$ cat config.mk
export PLATFORM = ihp-sg13g2
export DESIGN_NAME = ipa_ctx_sched
export DESIGN_NICKNAME = d
export VERILOG_FILES = /design/src/rtl/ipa_sched_pkg.sv /design/src/rtl/ipa_rr_arbiter.sv /design/src/rtl/ipa_ctx_sched.sv
export SDC_FILE = /design/constraint.sdc
export NUM_CORES = 1
export LEC_CHECK = 0
export BUFFER_PORTS_ARGS = -buffer_cell sg13g2_buf_4
export CORE_ASPECT_RATIO = 1.75
export CORE_MARGIN = 35
export CORE_UTILIZATION = 35
export CTS_CLUSTER_SIZE = 8
export DETAILED_ROUTE_END_ITERATION = 6
export HOLD_SLACK_MARGIN = 0.12
export PLACE_DENSITY = 0.57
export SYNTH_ARGS = -nofsm -noshare
export SYNTH_HDL_FRONTEND = slang
export SYNTH_SLANG_ARGS = --single-unit
$ cat constraint.sdc
create_clock -name Clk -period 1.45 [get_ports Clk]
set_input_delay 0.2175 -clock Clk [delete_from_list [all_inputs] [get_ports Clk]]
set_output_delay 0.2175 -clock Clk [all_outputs]
set_load 0.05 [all_outputs]
$ cat src/rtl/ipa_sched_pkg.sv
// rtl/ipa_sched_pkg.sv - shared types and helpers for the IPA context-launch scheduler
// Purpose: state encoding, default config-ID width and timeout counter sizing
//          used by ipa_ctx_sched and its arbiter.
// Ports:   none (package).
package ipa_sched_pkg;

   typedef enum logic [2:0] {
      ST_IDLE   = 3'd0,
      ST_LAUNCH = 3'd1,
      ST_LOAD   = 3'd2,
      ST_EXEC   = 3'd3,
      ST_DONE   = 3'd4
   } sched_state_t;

   localparam int IPA_ID_WIDTH = 5;

   // The load counter only has to reach timeout-1, so clog2 of the timeout is enough.
   function automatic int tmo_cnt_width(input int timeout);
      return (timeout > 1) ? $clog2(timeout) : 1;
   endfunction

endpackage

$ cat src/rtl/ipa_rr_arbiter.sv
// rtl/ipa_rr_arbiter.sv - combinational round-robin arbiter
// Purpose: picks the first active request starting at ptr and walking upward
//          cyclically; ptr is the highest-priority index.
// Ports:   req    - request vector
//          ptr    - current highest-priority index (register lives in the parent)
//          en     - arbitration enable; gnt is all zero when low
//          gnt    - one-hot grant
//          winner - index of the granted request (0 when nothing is granted)
module ipa_rr_arbiter
   import ipa_sched_pkg::*;
#(
   parameter int  NB_REQ = 4,
   localparam int IDX_W  = $clog2(NB_REQ)
) (
   input  logic [NB_REQ-1:0] req,
   input  logic [IDX_W-1:0]  ptr,
   input  logic              en,
   output logic [NB_REQ-1:0] gnt,
   output logic [IDX_W-1:0]  winner
);

   logic             found;
   logic [IDX_W-1:0] idx;

   always_comb begin
      gnt    = '0;
      winner = '0;
      found  = 1'b0;
      idx    = '0;
      for (int i = 0; i < NB_REQ; i++) begin
         idx = IDX_W'((int'(ptr) + i) % NB_REQ);
         if (en && !found && req[idx]) begin
            found    = 1'b1;
            gnt[idx] = 1'b1;
            winner   = idx;
         end
      end
   end

endmodule

$ cat src/rtl/ipa_ctx_sched.sv
// rtl/ipa_ctx_sched.sv - context-launch scheduler in front of the IPA context DMA
// Purpose: arbitrates kernel launch requests, starts one context load at a time,
//          tracks it through load and execution and reports completion (or load
//          timeout) to the owning requester.
// Ports:   Clk, Reset            - clock, asynchronous active-low reset
//          req_i/req_id_i/req_addr_i - per-requester launch request, config ID, base address
//          gnt_o                 - one-hot grant pulse
//          done_o/done_id_o/err_o - one-hot completion pulse, its ID, timeout flag
//          fetch_en_o/fetch_id_o/fetch_addr_o - context fetch command to the DMA
//          dma_exec_en_i         - DMA reports the context loaded
//          exec_comp_i           - array reports execution complete
//          busy_o/owner_o        - scheduler busy, index of the current owner
module ipa_ctx_sched
   import ipa_sched_pkg::*;
#(
   parameter int  NB_REQ         = 4,
   parameter int  GCM_ADDR_WIDTH = 9,
   parameter int  ID_WIDTH       = IPA_ID_WIDTH,
   parameter int  LOAD_TIMEOUT   = 1024,
   localparam int IDX_W          = $clog2(NB_REQ),
   localparam int CNT_W          = tmo_cnt_width(LOAD_TIMEOUT)
) (
   input  logic                             Clk,
   input  logic                             Reset,
   input  logic [NB_REQ-1:0]                req_i,
   input  logic [NB_REQ*ID_WIDTH-1:0]       req_id_i,
   input  logic [NB_REQ*GCM_ADDR_WIDTH-1:0] req_addr_i,
   output logic [NB_REQ-1:0]                gnt_o,
   output logic [NB_REQ-1:0]                done_o,
   output logic [ID_WIDTH-1:0]              done_id_o,
   output logic                             err_o,
   output logic                             fetch_en_o,
   output logic [ID_WIDTH-1:0]              fetch_id_o,
   output logic [GCM_ADDR_WIDTH-1:0]        fetch_addr_o,
   input  logic                             dma_exec_en_i,
   input  logic                             exec_comp_i,
   output logic                             busy_o,
   output logic [IDX_W-1:0]                 owner_o
);

   localparam logic [CNT_W-1:0] TMO_LAST = CNT_W'(LOAD_TIMEOUT - 1);

   sched_state_t            state_q, state_d;
   logic [IDX_W-1:0]        ptr_q, owner_q, winner;
   logic [CNT_W-1:0]        cnt_q;
   logic                    err_q;
   logic [ID_WIDTH-1:0]     id_q;
   logic [GCM_ADDR_WIDTH-1:0] addr_q;
   logic [NB_REQ-1:0]       arb_gnt;
   logic                    arb_en, take, tmo_hit;

   // Grant is the only output that follows an input combinationally; it is
   // held off while Reset is asserted so every output reads zero in reset.
   assign arb_en  = (state_q == ST_IDLE) && Reset;
   assign take    = |arb_gnt;
   assign tmo_hit = (cnt_q == TMO_LAST);

   ipa_rr_arbiter #(.NB_REQ(NB_REQ)) u_arb (
      .req    (req_i),
      .ptr    (ptr_q),
      .en     (arb_en),
      .gnt    (arb_gnt),
      .winner (winner)
   );

   always_ff @(posedge Clk or negedge Reset) begin
      if (!Reset) state_q <= ST_IDLE;
      else        state_q <= state_d;
   end

   always_comb begin
      state_d    = state_q;
      gnt_o      = arb_gnt;
      busy_o     = (state_q != ST_IDLE);
      fetch_en_o = 1'b0;
      done_o     = '0;
      done_id_o  = '0;
      err_o      = 1'b0;
      case (state_q)
         ST_IDLE: begin
            if (take) state_d = ST_LAUNCH;
         end
         ST_LAUNCH: begin
            fetch_en_o = 1'b1;
            state_d    = ST_LOAD;
         end
         ST_LOAD: begin
            // Exec-enable takes priority over a timeout landing in the same cycle.
            if (dma_exec_en_i)  state_d = exec_comp_i ? ST_DONE : ST_EXEC;
            else if (tmo_hit)   state_d = ST_DONE;
         end
         ST_EXEC: begin
            if (exec_comp_i) state_d = ST_DONE;
         end
         ST_DONE: begin
            done_o    = NB_REQ'(1) << owner_q;
            done_id_o = id_q;
            err_o     = err_q;
            state_d   = ST_IDLE;
         end
         default: state_d = ST_IDLE;
      endcase
   end

   always_ff @(posedge Clk or negedge Reset) begin
      if (!Reset) begin
         ptr_q   <= '0;
         owner_q <= '0;
         cnt_q   <= '0;
         err_q   <= 1'b0;
         id_q    <= '0;
         addr_q  <= '0;
      end else begin
         case (state_q)
            ST_IDLE: begin
               if (take) begin
                  owner_q <= winner;
                  id_q    <= req_id_i[winner*ID_WIDTH +: ID_WIDTH];
                  addr_q  <= req_addr_i[winner*GCM_ADDR_WIDTH +: GCM_ADDR_WIDTH];
               end
            end
            ST_LAUNCH: begin
               cnt_q <= '0;
               err_q <= 1'b0;
            end
            ST_LOAD: begin
               cnt_q <= cnt_q + 1'b1;
               if (!dma_exec_en_i && tmo_hit) err_q <= 1'b1;
            end
            ST_DONE: begin
               ptr_q <= (owner_q == IDX_W'(NB_REQ - 1)) ? '0 : owner_q + 1'b1;
            end
            default: ;
         endcase
      end
   end

   assign fetch_id_o   = id_q;
   assign fetch_addr_o = addr_q;
   assign owner_o      = owner_q;

endmodule
==> results of run 1 <==
[metal layers]
layer / GRT usage [%] / vias to the layer above / share of wire (%)
Metal5: 0 / - / 0
Metal4: 0 / 0 / 4.8
Metal3: 8.412 / 76 / 43
Metal2: 14.62 / 1086 / 52
Metal1: - / 1274 / -
[worst max-delay path, stage by stage (launching register included)]
cell and delay, ns:
dfrbpq_1 0.18, buf_1 0.13, buf_1 0.11, o21ai_1 0.16
a21oi_2 0.14, buf_1 0.09, buf_1 0.14, a221oi_1 0.19
o21ai_1 0.07
[power groups by stage]
stage | Clock [mW] | Sequential, mW | Combinational (mW)
6_report | 0.435 | 1.77 | 2.08
5_1_grt | 0.488 | 1.80 | 2.27
4_1_cts | 0.448 | 1.77 | 2.06
3_5_place_dp | 0 | 1.78 | 2.05
3_3_place_gp | 0 | 1.78 | 2.04
2_1_floorplan | 0 | 2.07 | 1.01
[state kept, by name (all words and copies together) (netlist names)]
signal,count
cnt_q,10
err_q,1
owner_o,2
state_q,3
fetch_addr_o,9
ptr_q,2
fetch_id_o,5
[cell families after synthesis]
| kind of cell | Yosys count |
|---|---|
| AO/OA/AOI/OAI | 81 |
| AND/OR/NAND/NOR | 98 |
| multiplexers | 14 |
| XOR/XNOR | 1 |
| buffers and inverters | 61 |
| flip-flops | 32 |
[stage by stage]
stage	worst slack, ns	cells	util (%)	hold WS (ns)
after floorplan	0.1604	287	-	0.2789
after global placement	0.1576	398	49.74	0.2958
after detailed placement	0.1478	398	49.74	0.2975
after CTS	0.007115	409	51.07	0.1930
after global routing	0.003148	416	51.85	0.1827
final	0.1140	416	51.85	0.2054
[how the worst min path moves through the flow]
stage                                        endpoint  slack (ns)               from  cells after the start
after floorplan                     err_q$_DFFE_PN0P_        0.28  err_q$_DFFE_PN0P_                      2
after global placement              err_q$_DFFE_PN0P_        0.30  err_q$_DFFE_PN0P_                      2
after detailed placement            err_q$_DFFE_PN0P_        0.30  err_q$_DFFE_PN0P_                      2
after CTS                   fetch_id_o[4]$_DFFE_PN0P_        0.19        req_id_i[4]                      3
after global routing      fetch_addr_o[1]$_DFFE_PN0P_        0.18      req_addr_i[1]                      3
final                       fetch_id_o[4]$_DFFE_PN0P_        0.21        req_id_i[4]                      3
[Yosys cell counts (all sizes together)]
cell type and number:
nor2b 4, nand3 8, nand3b 1, or2 2
a21o 2, or3 1, nor4 4, a22oi 3
nand2 13, mux2 14, and3 1, nor2 17
dfrbpq 32, and2 22, nand4 2, a221oi 16
nor3 15, buf 18, or4 2, o21ai 40
nand2b 6, xnor2 1, inv 43, a21oi 20
[repair_timing]
action                                  in CTS  in global routing
pin swaps                                    0                  2
endpoints found under the setup margin       3                 13
hold endpoints to repair                     0                  0
hold buffers                                 0                  0
setup buffers                                2                  7
resized for setup                            1                  5
[layout make-up]
| type | instances | area (sq um) | area share [%] |
|---|---|---|---|
| multi-input combinational | 194 | 2023 | 35.55 |
| timing repair buffer | 138 | 1735 | 30.48 |
| inverter | 43 | 234.1 | 4.114 |
| sequential | 32 | 1568 | 27.55 |
| clock buffer | 9 | 130.6 | 2.296 |
==> impl_metrics.py, run 1 <==
metrics = {
    "sta": {
        "tns_ns": 0,
        "drv_fanout": 0,
        "rsz0062_at_grt": "false",
        "setup_violations": 0,
        "maxSlewViolCount": 0,
        "fin_worst_skew_ns": 0.004590,
        "fin_crit_ns": 1.336,
        "relSlewSlack_pct": 87.88,
        "max_freq_mhz": 748.5,
        "hold_violations": 0,
        "worstMarginPinSlew_ns": 0.3039,
        "timing.final.crit_share_pct": 92.14,
    },
    "grt": {
        "antenna_found_initial": 0,
        "grt_pass1_wl_mm": 18.96,
        "grt_use_total_pct": 5.619,
        "grt_overflow": 0,
        "grt_pass1_vias": 2471,
        "grt_max_degree": 9,
    },
    "logic_synthesis": {
        "synth_area_leaders": "dfrbpq_1 (39%), o21ai_1 (9.0%), mux2_1 (6.3%)",
        "synth_warnings": 1,
        "synthXorXnorAreaFrac_pct": 0.3604,
        "synth_compound_area_share_pct": 20.99,
        "netlist_area_sq_um": 4028,
        "synth_mux_area_share_pct": 6.306,
        "yosys.area.top_type": "dfrbpq_1",
        "seq_area_frac_synth_pct": 38.92,
        "synth_cell_types": 32,
        "synth_comb_area_leader": "simple AND/OR/NAND/NOR gates",
        "syn_avg_cell_area_sq_um": 14.03,
        "synth-seq-cells": 32,
        "synth_simple_gate_area_share_pct": 22.16,
        "yosysTopAreaCellShare_pct": 38.92,
        "syn_nets": 351,
        "synthCells": 287,
    },
    "cells_and_area": {
        "fillers": 662,
        "final_cell_mix": "buf_4 (105), inv_1 (43), o21ai_1 (40), buf_1 (38), dfrbpq_1 (32)",
        "drive_above_1_share_pct": 28.61,
        "n_antenna_cell": 0,
        "num-nets-final": 482,
        "areaGrowthSynthToFinish_pct": 41.26,
        "final_common_cell": "buf_4",
        "final_cell_area_sq_um": 5690,
    },
    "power": {
        "pwr-share-seq_pct": 41.3,
        "p_sw_share_pct": 37.18,
        "power.switching_mw": 1.592,
        "combPwrFrac_pct": 48.6,
        "cellPowerDensity_nw_per_um2": 752.5,
        "p_total_mw": 4.282,
        "peakVddDrop_mv": 6.637,
        "internal_power_mw": 2.689,
        "leakage_nw": 365.9,
        "p_clk_share_pct": 10.2,
    },
    "route": {
        "ant_nets": 0,
        "drtIter0Drc": 207,
        "drc": 0,
        "wl_metal4_um": 619,
        "route.metal3.wl_mm": 5.447,
        "wl_per_cell_um": 30.70,
        "num_vias": 2436,
        "wl_metal2_mm": 6.704,
        "routed_wirelength_mm": 12.77,
        "drtPass1Iterations": 4,
        "routed_via_density": 5.856,
    },
    "worst_setup_path": {
        "ff2ff_path_depth": 8,
        "worstReg2RegStart": "ptr_q[1]$_DFFE_PN0P_",
        "r2r_end": "fetch_addr_o[7]$_DFFE_PN0P_",
        "crit_fanout": 8,
        "crit_required_ns": 1.55,
        "critPathLaunch": "ptr_q[1]$_DFFE_PN0P_",
        "start_kind": "register",
        "cp-end-kind": "register",
        "path_class": "reg2reg",
        "arrival_ns": 1.44,
        "timing.reg2reg.setup_slack_ns": 0.11,
        "endpoint": "fetch_addr_o[7]$_DFFE_PN0P_",
    },
    "clock_network": {
        "cts_made_buffers": 9,
        "cts_tree": "built",
        "clock_sinks": 32,
        "insertion_delay_ns": 0.23,
        "cts_buffer_depth": 2,
        "clk_pin_slew_worst_paths_ns": 0.04,
        "htreeDepth": 3,
        "cts_root_buf": "buf_4",
    },
    "placed_design": {
        "gp_congestion": 0.5637,
        "place_area_sq_um": 5458,
        "dpl.hpwl_mm": 10.76,
        "io_buffers": 95,
    },
    "die": {
        "tapCellCount": 0,
        "die_h_um": 211.9,
        "initial_core_util_pct": 36.71,
        "ios": 96,
        "coreArea_sq_um": 10970,
        "row_count": 36,
        "die_area_sq_um": 32020,
        "dieWidth_um": 151.1,
    },
    "hold_path": {
        "hold_path_class": "in2reg",
    },
    "run_status": {
        "status": "finished clean",
    },
    "run": {
        "cap_violations": 0,
    },
}
Note: power is estimated with default switching activity, not from simulation.
==> inputs of run 2 (changes only) <==
--- a/config.mk
+++ b/config.mk
@@ -7,7 +7,7 @@
 export LEC_CHECK = 0
 export BUFFER_PORTS_ARGS = -buffer_cell sg13g2_buf_4
 export CORE_ASPECT_RATIO = 1.75
-export CORE_MARGIN = 35
+export CORE_MARGIN = 22
 export CORE_UTILIZATION = 35
 export CTS_CLUSTER_SIZE = 8
 export DETAILED_ROUTE_END_ITERATION = 6
==> constraint.sdc (replaced) <==
create_clock -name Clk -period 1.5 [get_ports Clk]
set_input_delay 0.3 -clock Clk [delete_from_list [all_inputs] [get_ports Clk]]
set_output_delay 0.3 -clock Clk [all_outputs]
set_load 0.05 [all_outputs]
==> impl_metrics.py, run 2 (same netlist as run 1, synthesis figures left out) <==
metrics = {
    "run_status": {
        "status": "finished clean",
    },
    "grt": {
        "grt_pass1_wl_mm": 17.29,
        "grt_max_degree": 9,
        "grt_overflow": 0,
        "antenna_found_initial": 0,
        "grt_use_total_pct": 7.039,
        "grt_pass1_vias": 2361,
    },
    "sta": {
        "timing.final.crit_share_pct": 93.19,
        "max_freq_mhz": 715.4,
        "hold_violations": 0,
        "rsz0062_at_grt": "false",
        "worstMarginPinSlew_ns": 0.2344,
        "drv_fanout": 0,
        "setup_violations": 0,
        "maxSlewViolCount": 0,
        "fin_worst_skew_ns": 0.002437,
        "fin_crit_ns": 1.398,
        "tns_ns": 0,
        "relSlewSlack_pct": 90.65,
    },
    "placed_design": {
        "place_area_sq_um": 5420,
        "io_buffers": 95,
        "dpl.hpwl_mm": 9.500,
        "gp_congestion": 0.5560,
    },
    "hold_path": {
        "hold_path_class": "reg2reg",
    },
    "power": {
        "leakage_nw": 384.6,
        "cellPowerDensity_nw_per_um2": 759.2,
        "peakVddDrop_mv": 5.423,
    },
    "cells_and_area": {
        "drive_above_1_share_pct": 29.24,
        "largest_reg_flops": 10,
        "seq_area_sq_um": 1568,
        "top_register": "cnt_q",
        "num-nets-final": 473,
        "final_cell_mix": "buf_4 (95), inv_1 (43), o21ai_1 (40), dfrbpq_1 (32), buf_1 (28)",
        "areaGrowthSynthToFinish_pct": 41.40,
        "n_antenna_cell": 0,
        "final_common_cell": "buf_4",
        "multiInputGateArea_sq_um": 2016,
        "fillers": 704,
        "final_cell_area_sq_um": 5695,
    },
    "route": {
        "wl_metal4_um": 395,
        "drc": 0,
        "drtPass1Iterations": 4,
        "routed_wirelength_mm": 11.36,
        "num_vias": 2384,
        "wl_per_cell_um": 27.90,
        "drtIter0Drc": 151,
        "ant_nets": 0,
        "routed_via_density": 5.857,
        "wl_metal2_mm": 6.727,
        "route.metal3.wl_mm": 4.229,
    },
    "clock_network": {
        "clk_pin_slew_worst_paths_ns": 0.03,
        "cts_hold_buf": 0,
        "insertion_delay_ns": 0.17,
        "cts_tree": "built",
        "cts_buffer_depth": 2,
        "cts_made_buffers": 9,
        "clock_sinks": 32,
        "cts_root_buf": "buf_8",
        "htreeDepth": 3,
    },
    "die": {
        "die_h_um": 185.9,
        "coreArea_sq_um": 11280,
        "dieWidth_um": 125.1,
        "tapCellCount": 0,
        "initial_core_util_pct": 35.71,
        "die_area_sq_um": 23260,
        "ios": 96,
        "row_count": 37,
    },
    "worst_setup_path": {
        "timing.reg2reg.setup_slack_ns": 0.25,
        "cp-end-kind": "output port",
        "path_class": "reg2out",
        "start_kind": "register",
        "crit_required_ns": 1.20,
        "crit_fanout": 6,
        "arrival_ns": 1.10,
    },
    "run": {
        "cap_violations": 0,
    },
}
run 2: changes by cell type in the layout (fill, tap and decap cells not counted):
cell,change
buf_2,+2
buf_4,-10
nor3_1,+1
buf_1,-10
nor3_2,-1
buf_8,+9
run 2: area by class of cell:
cell class / count / area share (%)
Inverter: 43 / 4.110
Sequential cell: 32 / 27.52
Multi-Input combinational cell: 194 / 35.39
Timing Repair Buffer: 129 / 29.25
Clock buffer: 9 / 3.727
run 2: worst paths after layout:
check	cells past startpoint	from	to
max in group asynchronous	3	Reset	fetch_addr_o[7]$_DFFE_PN0P_
worst min-delay path	2	err_q$_DFFE_PN0P_	err_q$_DFFE_PN0P_
worst max-delay path	5	state_q[2]$_DFFE_PN0P_	done_o[2]
min in group asynchronous	1	Reset	cnt_q[5]$_DFFE_PN0P_
worst min register to register	2	err_q$_DFFE_PN0P_	err_q$_DFFE_PN0P_
worst max register to register	7	state_q[2]$_DFFE_PN0P_	fetch_id_o[2]$_DFFE_PN0P_
run 2: metal layers:
| metal | vias up | track usage, % | part of all wire, % |
|---|---|---|---|
| Metal2 | 1060 | 21.04 | 59 |
| Metal1 | 1255 | - | - |
| Metal5 | - | 0 | 0.044 |
| Metal4 | 2 | 0 | 3.5 |
| Metal3 | 67 | 8.824 | 37 |
run 2: through the flow:
step | cells | hold WS [ns] | power (mW) | utilization (%) | worst slack (ns)
floorplan | 287 | 0.2789 | 2.977 | - | 0.1279
global placement | 395 | 0.2956 | 3.637 | 48.05 | 0.1363
detailed placement | 395 | 0.2965 | 3.648 | 48.05 | 0.1352
CTS | 404 | 0.3047 | 4.337 | 49.95 | 0.007438
global route | 407 | 0.3149 | 4.567 | 50.50 | 0.006350
finish | 407 | 0.3029 | 4.324 | 50.50 | 0.1021
run 2: critical path: stages, from the launching register on:
cell	delay [ns]
dfrbpq_1	0.24
buf_1	0.19
and2_2	0.16
nand2_1	0.08
nor2_1	0.10
buf_4	0.15
run 2: power breakdown:
part	internal, mW	switching [mW]	total, mW
logic	0.782	1.11	1.90
registers	1.56	0.184	1.75
clock network	0.439	0.241	0.680
total	2.78	1.54	4.32
run 2: what timing repair did:
action | CTS | global route
pin swaps | 0 | 1
setup buffers | 0 | 3
gates resized for setup | 1 | 2
endpoints found under the setup margin | 2 | 5
cloned | 0 | 0
